==> src/rtl/mem_wb_stage_pkg.sv <==
// Shared definitions for the MEM/WB stage: access FSM encoding and
// register-file / alignment constants.
package mem_wb_stage_pkg;

    typedef enum logic {
        StIdle   = 1'b0,
        StAccess = 1'b1
    } state_e;

    // Low address bits that must be zero for a word access.
    localparam logic [1:0] WordAlignMask = 2'b11;

    // $0 is hard-wired to zero and must never be written.
    localparam logic [4:0] RegZero = 5'd0;

    function automatic logic is_word_aligned(input logic [31:0] addr);
        return (addr[1:0] & WordAlignMask) == 2'b00;
    endfunction

endpackage

==> src/rtl/mem_wb_stage_if.sv <==
// Data-memory req/ack port between the MEM/WB stage and the memory.
interface mem_wb_stage_if;

    logic        dmem_req;
    logic        dmem_we;
    logic [31:0] dmem_addr;
    logic [31:0] dmem_wdata;
    logic [31:0] dmem_rdata;
    logic        dmem_ack;

    modport master (
        output dmem_req,
        output dmem_we,
        output dmem_addr,
        output dmem_wdata,
        input  dmem_rdata,
        input  dmem_ack
    );

    modport slave (
        input  dmem_req,
        input  dmem_we,
        input  dmem_addr,
        input  dmem_wdata,
        output dmem_rdata,
        output dmem_ack
    );

endinterface

==> src/rtl/mem_wb_stage_dmem_access_fsm.sv <==
// Data-memory access sequencer: holds the pipeline while a request is
// outstanding and aborts with a bus error when the memory never answers.
module mem_wb_stage_dmem_access_fsm
    import mem_wb_stage_pkg::*;
#(
    parameter int unsigned TimeoutCycles = 16
) (
    input  logic clk_i,
    input  logic rst_ni,
    input  logic memop_i,    // live load/store presented by EX/MEM
    input  logic aligned_i,  // its address is word aligned
    input  logic ack_i,
    output logic idle_o,
    output logic req_o,
    output logic stall_o,
    output logic done_o,     // access completes at this edge
    output logic bus_err_o
);

    localparam int unsigned CntW = (TimeoutCycles < 1) ? 1 : $clog2(TimeoutCycles + 1);
    localparam logic [CntW-1:0] CntMax = CntW'(TimeoutCycles);

    state_e          state_q;
    logic [CntW-1:0] cnt_q;
    logic            bus_err_q;
    logic            in_access;
    logic            expired;

    assign in_access = (state_q == StAccess);
    // Ack wins over an expiring counter: a completed transfer is kept.
    assign expired   = in_access && !ack_i && (cnt_q == CntMax);

    // Stall/request decode from current state and memory handshake.
    always_comb begin
        idle_o  = !in_access;
        req_o   = in_access;
        done_o  = in_access && ack_i;
        stall_o = 1'b0;
        if (!in_access) begin
            stall_o = memop_i && aligned_i;
        end else begin
            stall_o = !ack_i && !expired;
        end
    end

    // State, wait counter and registered bus-error pulse.
    always_ff @(posedge clk_i or negedge rst_ni) begin
        if (!rst_ni) begin
            state_q   <= StIdle;
            cnt_q     <= '0;
            bus_err_q <= 1'b0;
        end else begin
            bus_err_q <= 1'b0;
            unique case (state_q)
                StIdle: begin
                    cnt_q <= '0;
                    if (memop_i && aligned_i) begin
                        state_q <= StAccess;
                    end
                end
                StAccess: begin
                    if (ack_i) begin
                        state_q <= StIdle;
                        cnt_q   <= '0;
                    end else if (expired) begin
                        state_q   <= StIdle;
                        cnt_q     <= '0;
                        bus_err_q <= 1'b1;
                    end else begin
                        cnt_q <= cnt_q + CntW'(1);
                    end
                end
                default: begin
                    state_q <= StIdle;
                    cnt_q   <= '0;
                end
            endcase
        end
    end

    assign bus_err_o = bus_err_q;

endmodule

==> src/rtl/mem_wb_stage_reg.sv <==
// Pipeline register cell with load enable and asynchronous active-low clear.
module mem_wb_stage_reg #(
    parameter int unsigned Width = 32
) (
    input  logic             clk_i,
    input  logic             rst_ni,
    input  logic             en_i,
    input  logic [Width-1:0] d_i,
    output logic [Width-1:0] q_o
);

    logic [Width-1:0] q_q;

    // Load on enable, clear on reset.
    always_ff @(posedge clk_i or negedge rst_ni) begin
        if (!rst_ni) begin
            q_q <= '0;
        end else if (en_i) begin
            q_q <= d_i;
        end
    end

    assign q_o = q_q;

endmodule

==> src/rtl/mem_wb_stage.sv <==
// MEM/WB end of the 5-stage pipeline: performs loads/stores over the dmem
// port, registers write-back results and drives the register-file write port.
module mem_wb_stage
    import mem_wb_stage_pkg::*;
#(
    parameter int unsigned TIMEOUT_CYCLES = 16
) (
    input  logic                  clk,
    input  logic                  rst,
    input  logic                  ex_valid,
    input  logic [31:0]           ex_alu_result,
    input  logic [31:0]           ex_store_data,
    input  logic [4:0]            ex_write_reg,
    input  logic                  ex_RegWrite,
    input  logic                  ex_memRead,
    input  logic                  ex_memWrite,
    input  logic                  ex_memtoReg,
    mem_wb_stage_if.master        dmem,
    output logic                  stall,
    output logic [4:0]            writeReg,
    output logic [31:0]           writeData,
    output logic                  RegWriteFinal,
    output logic                  align_err,
    output logic                  bus_err,
    output logic [31:0]           retired
);

    logic        memop;
    logic        aligned;
    logic        fsm_idle;
    logic        fsm_req;
    logic        fsm_done;
    logic        alu_retire;
    logic        align_drop;
    logic        wb_en;
    logic        retire_any;
    logic [31:0] wb_data_d;
    logic        rwf_d;
    logic [31:0] retired_d;

    assign memop   = ex_valid && (ex_memRead || ex_memWrite);
    assign aligned = is_word_aligned(ex_alu_result);

    mem_wb_stage_dmem_access_fsm #(
        .TimeoutCycles (TIMEOUT_CYCLES)
    ) u_fsm (
        .clk_i     (clk),
        .rst_ni    (rst),
        .memop_i   (memop),
        .aligned_i (aligned),
        .ack_i     (dmem.dmem_ack),
        .idle_o    (fsm_idle),
        .req_o     (fsm_req),
        .stall_o   (stall),
        .done_o    (fsm_done),
        .bus_err_o (bus_err)
    );

    // The EX/MEM bundle is frozen by stall, so the request fields come
    // straight from it. Both memRead and memWrite set resolves to a write.
    assign dmem.dmem_req   = fsm_req;
    assign dmem.dmem_we    = ex_memWrite;
    assign dmem.dmem_addr  = ex_alu_result;
    assign dmem.dmem_wdata = ex_store_data;

    // Retirement and write-back selection for this edge.
    always_comb begin
        alu_retire = fsm_idle && ex_valid && !memop;
        align_drop = fsm_idle && memop && !aligned;
        wb_en      = alu_retire || fsm_done;
        retire_any = wb_en || align_drop;
        wb_data_d  = ex_memtoReg ? dmem.dmem_rdata : ex_alu_result;
        rwf_d      = wb_en && ex_RegWrite && !ex_memWrite && (ex_write_reg != RegZero);
        retired_d  = retired + 32'd1;
    end

    mem_wb_stage_reg #(.Width(5)) u_write_reg (
        .clk_i  (clk),
        .rst_ni (rst),
        .en_i   (wb_en),
        .d_i    (ex_write_reg),
        .q_o    (writeReg)
    );

    mem_wb_stage_reg #(.Width(32)) u_write_data (
        .clk_i  (clk),
        .rst_ni (rst),
        .en_i   (wb_en),
        .d_i    (wb_data_d),
        .q_o    (writeData)
    );

    mem_wb_stage_reg #(.Width(1)) u_reg_write (
        .clk_i  (clk),
        .rst_ni (rst),
        .en_i   (1'b1),
        .d_i    (rwf_d),
        .q_o    (RegWriteFinal)
    );

    mem_wb_stage_reg #(.Width(1)) u_align_err (
        .clk_i  (clk),
        .rst_ni (rst),
        .en_i   (1'b1),
        .d_i    (align_drop),
        .q_o    (align_err)
    );

    mem_wb_stage_reg #(.Width(32)) u_retired (
        .clk_i  (clk),
        .rst_ni (rst),
        .en_i   (retire_any),
        .d_i    (retired_d),
        .q_o    (retired)
    );

endmodule

==> src/flat_wrapper.sv <==
// flat-port wrapper written by rule: the top's interface ports become plain ports
module mem_wb_stage_flat import mem_wb_stage_pkg::*;
#(
    parameter int unsigned TIMEOUT_CYCLES = 16
)
  (clk, rst, ex_valid, ex_alu_result, ex_store_data, ex_write_reg, ex_RegWrite, ex_memRead, ex_memWrite, ex_memtoReg, stall, writeReg, writeData, RegWriteFinal, align_err, bus_err, retired, dmem_dmem_req, dmem_dmem_we, dmem_dmem_addr, dmem_dmem_wdata, dmem_dmem_rdata, dmem_dmem_ack);
  mem_wb_stage_if dmem_i ();
  input  logic clk;
  input  logic rst;
  input  logic ex_valid;
  input  logic [31:0] ex_alu_result;
  input  logic [31:0] ex_store_data;
  input  logic [4:0] ex_write_reg;
  input  logic ex_RegWrite;
  input  logic ex_memRead;
  input  logic ex_memWrite;
  input  logic ex_memtoReg;
  output logic stall;
  output logic [4:0] writeReg;
  output logic [31:0] writeData;
  output logic RegWriteFinal;
  output logic align_err;
  output logic bus_err;
  output logic [31:0] retired;
  output wire logic [$bits(dmem_i.dmem_req)-1:0] dmem_dmem_req;
  output wire logic [$bits(dmem_i.dmem_we)-1:0] dmem_dmem_we;
  output wire logic [$bits(dmem_i.dmem_addr)-1:0] dmem_dmem_addr;
  output wire logic [$bits(dmem_i.dmem_wdata)-1:0] dmem_dmem_wdata;
  input wire logic [$bits(dmem_i.dmem_rdata)-1:0] dmem_dmem_rdata;
  input wire logic [$bits(dmem_i.dmem_ack)-1:0] dmem_dmem_ack;
  assign dmem_dmem_req = dmem_i.dmem_req;
  assign dmem_dmem_we = dmem_i.dmem_we;
  assign dmem_dmem_addr = dmem_i.dmem_addr;
  assign dmem_dmem_wdata = dmem_i.dmem_wdata;
  assign dmem_i.dmem_rdata = dmem_dmem_rdata;
  assign dmem_i.dmem_ack = dmem_dmem_ack;
  mem_wb_stage #(.TIMEOUT_CYCLES(TIMEOUT_CYCLES)) u_core (.clk(clk), .rst(rst), .ex_valid(ex_valid), .ex_alu_result(ex_alu_result), .ex_store_data(ex_store_data), .ex_write_reg(ex_write_reg), .ex_RegWrite(ex_RegWrite), .ex_memRead(ex_memRead), .ex_memWrite(ex_memWrite), .ex_memtoReg(ex_memtoReg), .dmem(dmem_i), .stall(stall), .writeReg(writeReg), .writeData(writeData), .RegWriteFinal(RegWriteFinal), .align_err(align_err), .bus_err(bus_err), .retired(retired));
endmodule
==> config.mk <==
export PLATFORM = ihp-sg13g2
export DESIGN_NAME = mem_wb_stage_flat
export DESIGN_NICKNAME = d
export VERILOG_FILES = /design/src/rtl/mem_wb_stage_pkg.sv /design/src/rtl/mem_wb_stage_if.sv /design/src/rtl/mem_wb_stage_dmem_access_fsm.sv /design/src/rtl/mem_wb_stage_reg.sv /design/src/rtl/mem_wb_stage.sv /design/src/flat_wrapper.sv
export SDC_FILE = /design/constraint.sdc
export NUM_CORES = 1
export LEC_CHECK = 0
export ABC_AREA = 1
export CAP_MARGIN = 5
export CORE_AREA = 18 18 262 144
export CTS_BUF_LIST = sg13g2_buf_4 sg13g2_buf_8
export CTS_CLUSTER_SIZE = 5
export DETAILED_ROUTE_END_ITERATION = 6
export DIE_AREA = 0 0 280 162
export DONT_BUFFER_PORTS = 1
export GPL_TIMING_DRIVEN = 1
export HOLD_SLACK_MARGIN = 0.05
export SYNTH_ARGS = -nofsm -noshare
export SYNTH_HDL_FRONTEND = slang
export SYNTH_HIERARCHICAL = 1
export SYNTH_SLANG_ARGS = --single-unit
==> constraint.sdc <==
create_clock -name clk -period 6.9 [get_ports clk]
set_clock_uncertainty 0.05 [all_clocks]
set_input_delay 1.035 -clock clk [delete_from_list [all_inputs] [get_ports clk]]
set_output_delay 1.035 -clock clk [all_outputs]
set_load 0.01 [all_outputs]
* Word level (Yosys, flattened, before mapping)
Index checks and enable logic that the tools add are counted. W data, S select, Z words.
Storage, ports and cells: output and inout bits 139, bits in registers 78, input port bits 109, logic and storage cells 48
Operators by class: reduce and logical (&&, ||, !) cells 24, eq/ne operators 1, bitwise operators 1, $add $sub $neg 2, mux-type cells 12
Operator list (count):
- $add A32 B1 Y32 const B | 1
- $mux W32 | 1
- $logic_and A1 B1 Y1 | 13
- $mux W5 | 2
- $pmux W5 S2 | 1
- $mux W1 | 7
- $logic_not A1 Y1 | 6
- $add A5 B1 Y5 const B | 1
- $eq A5 B5 Y1 const B | 1
- $reduce_bool A5 Y1 | 1
- $logic_or A1 B1 Y1 | 3
- $logic_not A2 Y1 | 1
- $pmux W1 S2 | 1
- $not A1 Y1 | 1

* Depth between registers and ports, before layout
Gate-level depths: netlist of the first run.
depth after elaboration 8, mapped depth 15, depth with buffers taken out 15

* Cells and area by module
Netlist of the first run, hierarchy kept.
Modules (own cells, without submodules):
- mem_wb_stage_reg (u_core.u_retired ...) | sequential area each 1567.6 µm², times used 2, area each 2768.8 µm², cells an instance 136
- mem_wb_stage | sequential area each 0.0 µm², times used 1, area each 2090.2 µm², cells an instance 208
- mem_wb_stage_dmem_access_fsm | sequential area each 342.9 µm², times used 1, area each 596.9 µm², cells an instance 34
- mem_wb_stage_reg (u_core.u_write_reg) | sequential area each 244.9 µm², times used 1, area each 401.0 µm², cells an instance 21
- mem_wb_stage_reg (u_core.u_align_err ...) | sequential area each 49.0 µm², times used 2, area each 88.9 µm², cells an instance 5

* Least setup slack after synthesis of the first run
No wires, ideal clock.
kind flip-flop to flip-flop, start point register u_core.u_retired.q_q[0], in the netlist u_core/u_retired/q_o[0], end point register u_core.u_retired.q_q[30], in the netlist u_core/u_retired/q_o[30], cell stages (with the launch flop) 16, data arrival time 2.436 ns, required time 6.732 ns, setup slack 4.296 ns, setup time 0.118 ns, period minus slack after synthesis 2.604 ns, cell sequence dfrbpq_1 nand3_1 nor3_2 nand4_1 nor3_2 nand4_1 nor3_2 nand4_1 nor3_2 nand4_1 nor3_2 nand3_1 nand2_1 nand2_1 nand2_1 nand2_2
On the way: word-level cells in the longest chain between the ends 1
RTL lines:
- start, declared | RTL line mem_wb_stage_reg.sv:12 | logic [Width-1:0] q_q;
- start signal, assigned | RTL line mem_wb_stage_reg.sv:19 | q_q <= d_i;
- $add A32 B1 Y32 | RTL line mem_wb_stage.sv:74 | retired_d = retired + 32'd1;
- net u_core.retired_d[30] | RTL line mem_wb_stage.sv:39 | logic [31:0] retired_d;
The timed path passes the listed nets, and every way through them passes these cells. A chain may end at the register's enable or synchronous reset.

* Final worst setup path of the first run
start point register u_core.u_retired.q_q[0], in the netlist u_core/u_retired/q_o[0], end point register u_core.u_retired.q_q[29], in the netlist u_core/u_retired/q_o[29]
The elaborated chain is that of the path after synthesis.

==> metrics, run 1 <==
DIE AREA=45400 um2; flops & latches, synth=78; register area share after synthesis=0.434; RSZ-0062 raised after global routing=no; Worst R2R Path Depth=16; initial antenna violation count=0; row count=33; max-fanout violation count=1; DR vias=3031; post-synth top area share=0.434; final hold slack=0.235 ns; WL per Instance=33.1 um; max_cap viols=0; Detail Placement HPWL=13.1 mm; Skew-Pair Late Insertion Delay=0.23 ns; H-tree depth=4; area added between synthesis and finish=-4.84%; final core occ=0.276; worst vdd ir=3060 uV; crit end category=flop; Core Region=30400 um2; Syn Area/Cell=16.2 um2; largest net degree at the start of global routing=79; DR iter-0 viols=106; Max Clk Rate=0.303 GHz; period utilisation layout=0.478; min cycle time layout=3.30 ns; post-cts sizing count=0; Worst Path Max Fanout=7; Mapped Area=8800 um2; crit-path cells=nand3_1, nor3_2, nand4_1, nor3_2, nand4_1, nor3_2, nand4_1, nor3_2, nand4_1, nor3_2, buf_1, nand3_1, nand2_1, nand2_1, nand2_1, nand2_1; most frequent CP cell=nor3_2; cts bufs inserted=17; Power Dens Cells=140 nW/um2; All-Layer GR Usage=0.0492; placed inst area=7970 um2; main area contributors after synthesis=dfrbpq_1 (43%), nand2_2 (17%), nand2_1 (7.6%); GPL Wtd Cong=0.488; Leak=1420 nW; HP Class=flop to flop; Vias/cell=6.01; clk sinks=78; Post-DRT Antenna Nets=0; synthesized netlist cell count=545; area leader, netlist=dfrbpq_1; IO Pins=248; CP max stage cell=nand4_1; post-route cell area=8380 um2; # DRC=0; die width=280 um; Comb pwr share=0.091; PortBufs=0; CTS Hold Bufs=0; initial core utilization=0.290; Sw Pwr=0.000244 W; share of cells above drive strength 1=0.345; global route total overflow=0; final setup violation count=0; TritonRoute pass-1 iters=4; switching share of power=0.208; number of global-route vias before repair=3258; Yosys warning count=10; TritonCTS clock tree=done; die height=162 um; clk buf depth=2; hold path depth=1; count of pins over their slew limit=0; Clock Power Share=0.262; Antenna Cells=0; violated checks=max-fanout violations; final WL=16.7 mm; Worst Path Arrival=3.36 ns; fin nets=613; Synth cell types=30; CP peak stage delay=0.35 ns; Internal=0.000929 W; status=finished, violations left; first-pass GRT wire length=24.4 mm; Slew @ Worst Pin=0.332 ns; Tap Count=0; worst rel slew slack=0.868; Power Total=0.00117 W; Required @ worst endpoint=6.96 ns; Final Hold Fails=0; Crit Path Class=flop to flop; Seq pwr share=0.647; Critical Path Start Type=flop; clock slew at reported path FFs=0.03 ns; clk root buf=buf_8; Post-CTS Setup Bufs=0; setup TNS=0 ns
==> cells in the final DEF, fill, tap and decap left out <==
cell type,instances
nand2_2,140
nand2_1,92
dfrbpq_1,78
mux2_1,32
inv_1,28
buf_1,20
buf_8,17
nor2_1,12
xnor2_1,10
xor2_1,8
nor2b_1,8
nand3_1,7
nand4_1,7
nor3_2,6
a21oi_1,6
o21ai_1,6
nor3_1,4
tiehi,4
inv_2,3
nor4_1,2
and2_1,2
and3_1,2
nor2b_2,2
inv_4,2
inv_16,2
and4_1,1
nand2b_1,1
nor2_2,1
a21oi_2,1
==> area by class of cell <==
class	instances	area [um2]
sequential	78	3820
multi-input combinational	350	3720
clock buffer	17	401
tie	4	29.0
inverter	33	254
fill	2051	22000
clock inverter	2	10.9
timing repair buffer	20	145
==> per-stage QoR <==
stage          instances  setup slack, ns
3_5_place_dp         485             3.62
3_3_place_gp         485             3.86
4_1_cts              504             3.59
6_report             504             3.60
5_1_grt              504             3.21
2_1_floorplan        548             4.30
==> per-layer routing <==
| metal | global-route usage | wire (um) | vias up |
|---|---|---|---|
| Metal1 | - | - | 1609 |
| Metal2 | 0.119 | 9230 | 1400 |
| Metal3 | 0.0814 | 7270 | 22 |
| Metal4 | 0.000578 | 172 | 0 |
| Metal5 | 0 | 0 | - |
==> cell usage after synthesis <==
cell type / number
nand2_2: 140
nand2_1: 92
dfrbpq_1: 78
buf_1: 69
mux2_1: 32
inv_1: 26
nor2_1: 12
xnor2_1: 10
buf_16: 8
nor2b_1: 8
xor2_1: 8
nand3_1: 7
nand4_1: 7
a21oi_1: 6
buf_8: 6
nor3_2: 6
o21ai_1: 6
nor3_1: 4
inv_2: 3
and2_1: 2
and3_1: 2
inv_16: 2
inv_4: 2
nor2b_2: 2
nor4_1: 2
a21oi_2: 1
and4_1: 1
nand2b_1: 1
nor2_2: 1
tiehi: 1
==> cell families after synthesis <==
kind of cell,Yosys count,share of synthesized area
mux,32,0.0660
other cells,1,0.000824
flops,78,0.434
simple gates,287,0.312
xor+xnor,18,0.0297
buf+inv,116,0.143
compound gates,13,0.0140
==> path summary, 6_finish.rpt <==
check,from,to,slack (ns)
max,u_core/u_retired/q_o[0],u_core/u_retired/q_o[29],3.60
min,u_core/u_fsm/cnt_q[0],u_core/u_fsm/cnt_q[0],0.24
max reg2reg,u_core/u_retired/q_o[0],u_core/u_retired/q_o[29],3.60
min reg2reg,u_core/u_fsm/cnt_q[0],u_core/u_fsm/cnt_q[0],0.24
max in group asynchronous,rst,u_core/u_write_data/q_o[6],5.87
min in group asynchronous,rst,u_core/u_retired/q_o[30],0.86
==> state kept, by name, summed over array words and instances (netlist names) <==
register / cells
u_core/u_fsm/req_o: 1
u_core/u_write_reg/q_o: 5
u_core/u_write_data/q_o: 32
u_core/u_fsm/bus_err_o: 1
u_core/u_align_err/q_o: 1
u_core/u_reg_write/q_o: 1
u_core/u_retired/q_o: 32
u_core/u_fsm/cnt_q: 5
==> power groups by stage <==
stage          sequential, W  combinational [W]  clock [W]
6_report            0.000760           0.000107   0.000308
5_1_grt             0.000769           0.000122   0.000340
4_1_cts             0.000765           0.000109   0.000320
3_5_place_dp        0.000771           0.000110          0
3_3_place_gp        0.000772           0.000107          0
2_1_floorplan       0.000744           0.000131          0
==> critical path: cells and delay by family (launching register included) <==
kind	cells	cell delay (ns)
and+or+nand+nor	15	2.69
DFF	1	0.27
buffers and inverters	1	0.18
(Power assumes the default switching activity.)
==> run 2, diff against run 1 <==
==> constraint.sdc (replaced) <==
create_clock -name clk -period 3.22 [get_ports clk]
set_clock_uncertainty 0.05 [all_clocks]
set_input_delay 0.483 -clock clk [delete_from_list [all_inputs] [get_ports clk]]
set_output_delay 0.483 -clock clk [all_outputs]
set_load 0.01 [all_outputs]
==> metrics, run 2 (synthesis results as in run 1) <==
clk buf depth=2 (unchanged); Worst Path Max Fanout=7 (unchanged); # DRC=0 (unchanged); Power Dens Cells=300 nW/um2 (was 140 nW/um2); Core Region=30400 um2 (unchanged); Detail Placement HPWL=13.2 mm (was 13.1 mm); CTS Hold Bufs=0 (unchanged); largest net degree at the start of global routing=79 (unchanged); Internal=0.00199 W (was 0.000929 W); HP Class=flop to flop (unchanged); area added between synthesis and finish=-4.35% (was -4.84%); Comb pwr share=0.100 (was 0.091); Seq pwr share=0.639 (was 0.647); status=finished, violations left (unchanged); TritonRoute pass-1 iters=4 (unchanged); GPL Wtd Cong=0.490 (was 0.488); Layout fillers=2053 (was 2051); placed inst area=7990 um2 (was 7970 um2); post-cts sizing count=0 (unchanged); Antenna Cells=0 (unchanged); die height=162 um (unchanged); worst vdd ir=2020 uV (was 3060 uV); Leak=1410 nW (was 1420 nW); Tap Count=0 (unchanged); Sw Pwr=0.000529 W (was 0.000244 W); Power Total=0.00253 W (was 0.00117 W); Final Hold Fails=0 (unchanged); min cycle time layout=2.87 ns (was 3.30 ns); row count=33 (unchanged); most common cell after layout, fill and taps aside=nand2_2 (unchanged); worst rel slew slack=0.870 (was 0.868); Finished Layout Cells=510 (was 504); Post-DRT Antenna Nets=0 (unchanged); Skew-Pair Late Insertion Delay=0.22 ns (was 0.23 ns); initial core utilization=0.290 (unchanged); Vias/cell=6.06 (was 6.01); clk root buf=buf_8 (unchanged); count of pins over their slew limit=0 (unchanged); DIE AREA=45400 um2 (unchanged); final WL=16.7 mm (about the same); final hold slack=0.234 ns (was 0.235 ns); setup TNS=0 ns (unchanged); first-pass GRT wire length=24.7 mm (was 24.4 mm); global route total overflow=0 (unchanged); switching share of power=0.209 (was 0.208); DR vias=3093 (was 3031); period utilisation layout=0.890 (was 0.478); cts bufs inserted=17 (unchanged); post-route cell area=8420 um2 (was 8380 um2); Clock Power Share=0.261 (was 0.262); WL per Instance=32.8 um (was 33.1 um); Worst Path Arrival=2.93 ns (was 3.36 ns); All-Layer GR Usage=0.0493 (was 0.0492); max_cap viols=0 (unchanged); Slew @ Worst Pin=0.325 ns (was 0.332 ns); violated checks=max-fanout violations (unchanged); die width=280 um (unchanged); Crit Path Class=flop to flop (unchanged); initial antenna violation count=0 (unchanged); max-fanout violation count=1 (unchanged); share of cells above drive strength 1=0.341 (was 0.345); Required @ worst endpoint=3.28 ns (was 6.96 ns); Critical Path Start Type=flop (unchanged); crit end category=flop (unchanged); clock slew at reported path FFs=0.03 ns (about the same); fin nets=619 (was 613); Max Clk Rate=0.349 GHz (was 0.303 GHz); footprint of the multi-input gates=3720 um2 (unchanged); commonest cells after routing, fill and taps aside=nand2_2 (140), nand2_1 (92), dfrbpq_1 (78) (unchanged); H-tree depth=4 (unchanged); DR iter-0 viols=119 (was 106); PortBufs=0 (unchanged); TritonCTS clock tree=done (unchanged); IO Pins=248 (unchanged); dpl cells=489 (was 485); number of global-route vias before repair=3375 (was 3258); clk sinks=78 (unchanged); Storage cell area=3820 um2 (unchanged); final setup violation count=0 (unchanged); Post-CTS Setup Bufs=0 (unchanged)
==> run 2: cell types whose count changed in the layout (fill, tap and decap cells not counted), sizes merged <==
cell / change
buf: +6
==> run 2: stage by stage <==
step,setup WS [ns],util
global route,-0.00659,0.277
global placement,0.353,0.263
floorplan,0.616,-
detailed placement,0.197,0.263
finish,0.354,0.277
CTS,0.190,0.277
==> run 2: path summary, 6_finish.rpt <==
| kind | depth (start not counted) | endpoint | slack (ns) | from |
|---|---|---|---|---|
| max | 16 | u_core/u_retired/q_o[30] | 0.35 | u_core/u_retired/q_o[2] |
| min | 1 | u_core/u_fsm/cnt_q[0] | 0.23 | u_core/u_fsm/cnt_q[0] |
| max reg2reg | 16 | u_core/u_retired/q_o[30] | 0.35 | u_core/u_retired/q_o[2] |
| min reg2reg | 1 | u_core/u_fsm/cnt_q[0] | 0.23 | u_core/u_fsm/cnt_q[0] |
| max in group asynchronous | 0 | u_core/u_write_data/q_o[4] | 2.73 | rst |
| min in group asynchronous | 0 | u_core/u_retired/q_o[23] | 0.31 | rst |
==> run 2: power groups by stage <==
stage | Sequential [W] | Clock [W] | Combinational, W
5_1_grt | 0.00163 | 0.000716 | 0.000289
3_5_place_dp | 0.00163 | 0 | 0.000259
3_3_place_gp | 0.00163 | 0 | 0.000256
4_1_cts | 0.00162 | 0.000680 | 0.000259
6_report | 0.00161 | 0.000660 | 0.000253
2_1_floorplan | 0.00159 | 0 | 0.000280
==> run 2: final cells by class <==
| type | count | share of cell area |
|---|---|---|
| Multi-Input combinational cell | 350 | 0.441 |
| Timing Repair Buffer | 26 | 0.0224 |
| Sequential cell | 78 | 0.454 |
| Clock buffer | 17 | 0.0476 |
| Tie cell | 4 | 0.00345 |
| Clock inverter | 2 | 0.00129 |
| Inverter | 33 | 0.0302 |
==> run 2: routing by layer <==
layer   GRT usage  wire (um)  vias up
Metal4   0.000578        151        0
Metal2      0.118       9130     1457
Metal3     0.0822       7450       18
Metal5          0          0        -
Metal1          -          -     1618
==> run 2: worst max-delay path: stages, from the launching register on <==
cell and delay (ns):
dfrbpq_1 0.25, nand3_1 0.15, nor3_2 0.19, nand4_1 0.25, nor3_2 0.18, nand4_1 0.28, nor3_2 0.17, nand4_1 0.25
nor3_2 0.14, nand4_1 0.22, nor3_2 0.15, buf_1 0.18, nand3_1 0.10, nand2_1 0.05, nand2_1 0.05, nand2_1 0.05
nand2_2 0.05
==> run 3, diff against run 2 <==
==> constraint.sdc (replaced) <==
create_clock -name clk -period 3.2 [get_ports clk]
set_clock_uncertainty 0.05 [all_clocks]
set_input_delay 0.48 -clock clk [delete_from_list [all_inputs] [get_ports clk]]
set_output_delay 0.48 -clock clk [all_outputs]
set_load 0.01 [all_outputs]
==> metrics, run 3 (synthesis results as in run 1) <==
row count=33 (unchanged); hold_sp=u_core/u_fsm/cnt_q[0] (unchanged); Metal4 usage=0.000578 (unchanged); post-cts sizing count=0 (unchanged); worst vdd ir=2090 uV (was 2020 uV); crit end category=flop (unchanged); Worst Path Max Fanout=7 (unchanged); dpl cells=490 (was 489); clock slew at reported path FFs=0.03 ns (about the same); final WL=16.9 mm (was 16.7 mm); Worst Path Arrival=2.91 ns (was 2.93 ns); DR vias=3145 (was 3093); Top Usage Layer GRT=Metal2 (unchanged); Leak=1410 nW (about the same); Layout fillers=2051 (was 2053); global route total overflow=0 (unchanged); CP max stage cell=nand4_1 (unchanged); Critical Path Start Type=flop (unchanged); TritonRoute pass-1 iters=4 (unchanged); Slew @ Worst Pin=0.359 ns (was 0.325 ns); Vias/cell=6.15 (was 6.06); commonest cells after routing, fill and taps aside=nand2_2 (140), nand2_1 (92), dfrbpq_1 (78) (unchanged); CP peak stage delay=0.28 ns (about the same); status=finished, violations left (unchanged); initial antenna violation count=0 (unchanged); footprint of the multi-input gates=3720 um2 (unchanged); H-tree depth=4 (unchanged); Metal2 Resource Use GR=0.117 (was 0.118); CP Launch Point=u_core/u_retired/q_o[2] (unchanged); violated checks=max-fanout violations (unchanged); worst rel slew slack=0.857 (was 0.870); GPL Wtd Cong=0.491 (was 0.490); WL per Instance=33.1 um (was 32.8 um); Metal2 WL=9.17 mm (was 9.13 mm); Crit Path Class=flop to flop (unchanged); Storage cell area=3820 um2 (unchanged); first-pass GRT wire length=24.8 mm (was 24.7 mm); CTS Hold Bufs=0 (unchanged); period utilisation layout=0.891 (was 0.890); most frequent CP cell=nor3_2 (unchanged); R2R Path Start=u_core/u_retired/q_o[2] (unchanged); die width=280 um (unchanged); Post-DRT Antenna Nets=0 (unchanged); cts bufs inserted=17 (unchanged); most common cell after layout, fill and taps aside=nand2_2 (unchanged); die height=162 um (unchanged); Finished Layout Cells=511 (was 510); Hold EP=u_core/u_fsm/cnt_q[0] (unchanged); HP Class=flop to flop (unchanged); number of global-route vias before repair=3380 (was 3375); Skew-Pair Late Insertion Delay=0.23 ns (was 0.22 ns); Antenna Cells=0 (unchanged); share of cells above drive strength 1=0.344 (was 0.341); Metal4 wire length=123 um (was 151 um); All-Layer GR Usage=0.0497 (was 0.0493); reg2reg setup slack=0.35 ns (about the same); Max Clk Rate=0.351 GHz (was 0.349 GHz); count of pins over their slew limit=0 (unchanged); r2r endpoint=u_core/u_retired/q_o[29] (was u_core/u_retired/q_o[30]); Required @ worst endpoint=3.26 ns (was 3.28 ns); Detail Placement HPWL=13.2 mm (about the same); crit-path cells=nand3_1, nor3_2, nand4_1, nor3_2, nand4_1, nor3_2, nand4_1, nor3_2, nand4_1, buf_2, nor3_2, buf_1, nand3_1, nand2_1, nand2_1, nand2_1, nand2_1 (was nand3_1, nor3_2, nand4_1, nor3_2, nand4_1, nor3_2, nand4_1, nor3_2, nand4_1, nor3_2, buf_1, nand3_1, nand2_1, nand2_1, nand2_1, nand2_2); IO Pins=248 (unchanged); largest net degree at the start of global routing=79 (unchanged); initial core utilization=0.290 (unchanged); Power Dens Cells=302 nW/um2 (was 300 nW/um2); area added between synthesis and finish=-4.23% (was -4.35%); hold path depth=1 (unchanged); Final Hold Fails=0 (unchanged); DIE AREA=45400 um2 (unchanged); Metal3 layer usage reported by global route=0.0842 (was 0.0822); Tap Count=0 (unchanged); max-fanout violation count=1 (unchanged); max_cap viols=0 (unchanged); clk buf depth=2 (unchanged); Worst R2R Path Depth=17 (was 16); TritonCTS clock tree=done (unchanged); PortBufs=0 (unchanged); # DRC=0 (unchanged); setup TNS=0 ns (unchanged); clk sinks=78 (unchanged); clk root buf=buf_8 (unchanged); wire length on Metal3=7.63 mm (was 7.45 mm); final setup violation count=0 (unchanged); min cycle time layout=2.85 ns (was 2.87 ns); Post-CTS Setup Bufs=0 (unchanged); Core Region=30400 um2 (unchanged); fin nets=620 (was 619); DR iter-0 viols=137 (was 119)
run 3: final cells by class:
| type | instances | area share |
|---|---|---|
| Clock buffer | 17 | 0.0476 |
| Clock inverter | 2 | 0.00129 |
| Inverter | 33 | 0.0301 |
| Multi-Input combinational cell | 350 | 0.441 |
| Sequential cell | 78 | 0.453 |
| Tie cell | 4 | 0.00344 |
| Timing Repair Buffer | 27 | 0.0237 |
run 3: through the flow:
step	util	total power [W]	worst slack, ns	area (um2)	hold slack (ns)
after floorplan	-	0.00188	0.596	8830	0.205
after global placement	0.264	0.00190	0.327	8000	0.226
after detailed placement	0.264	0.00191	0.197	8000	0.226
after CTS	0.277	0.00258	0.191	8420	0.235
after global routing	0.278	0.00266	-0.0144	8430	0.264
final	0.278	0.00254	0.348	8430	0.237
run 3: worst max path at each step:
stage,end,cells after the start
final,u_core/u_retired/q_o[29],17
after global routing,u_core/u_retired/q_o[29],16
after CTS,u_core/u_retired/q_o[29],16
after detailed placement,u_core/u_retired/q_o[30],16
after global placement,u_core/u_retired/q_o[31],16
after floorplan,u_core/u_retired/q_o[30],15
run 3: worst max-delay path, delay by kind of cell, from the launching register on:
| kind | cells | cell delay [ns] |
|---|---|---|
| buffers and inverters | 2 | 0.29 |
| flip-flops | 1 | 0.24 |
| AND/OR/NAND/NOR | 15 | 2.15 |
run 3: per-layer routing:
| metal | share of wire | vias up |
|---|---|---|
| Metal1 | - | 1629 |
| Metal2 | 0.54 | 1500 |
| Metal3 | 0.45 | 16 |
| Metal4 | 0.0073 | 0 |
| Metal5 | 0 | - |
run 3: where the power goes:
part	internal (W)	switching, W
clock	0.000388	0.000276
sequential	0.00150	0.000118
combinational	0.000116	0.000140
total	0.00201	0.000534
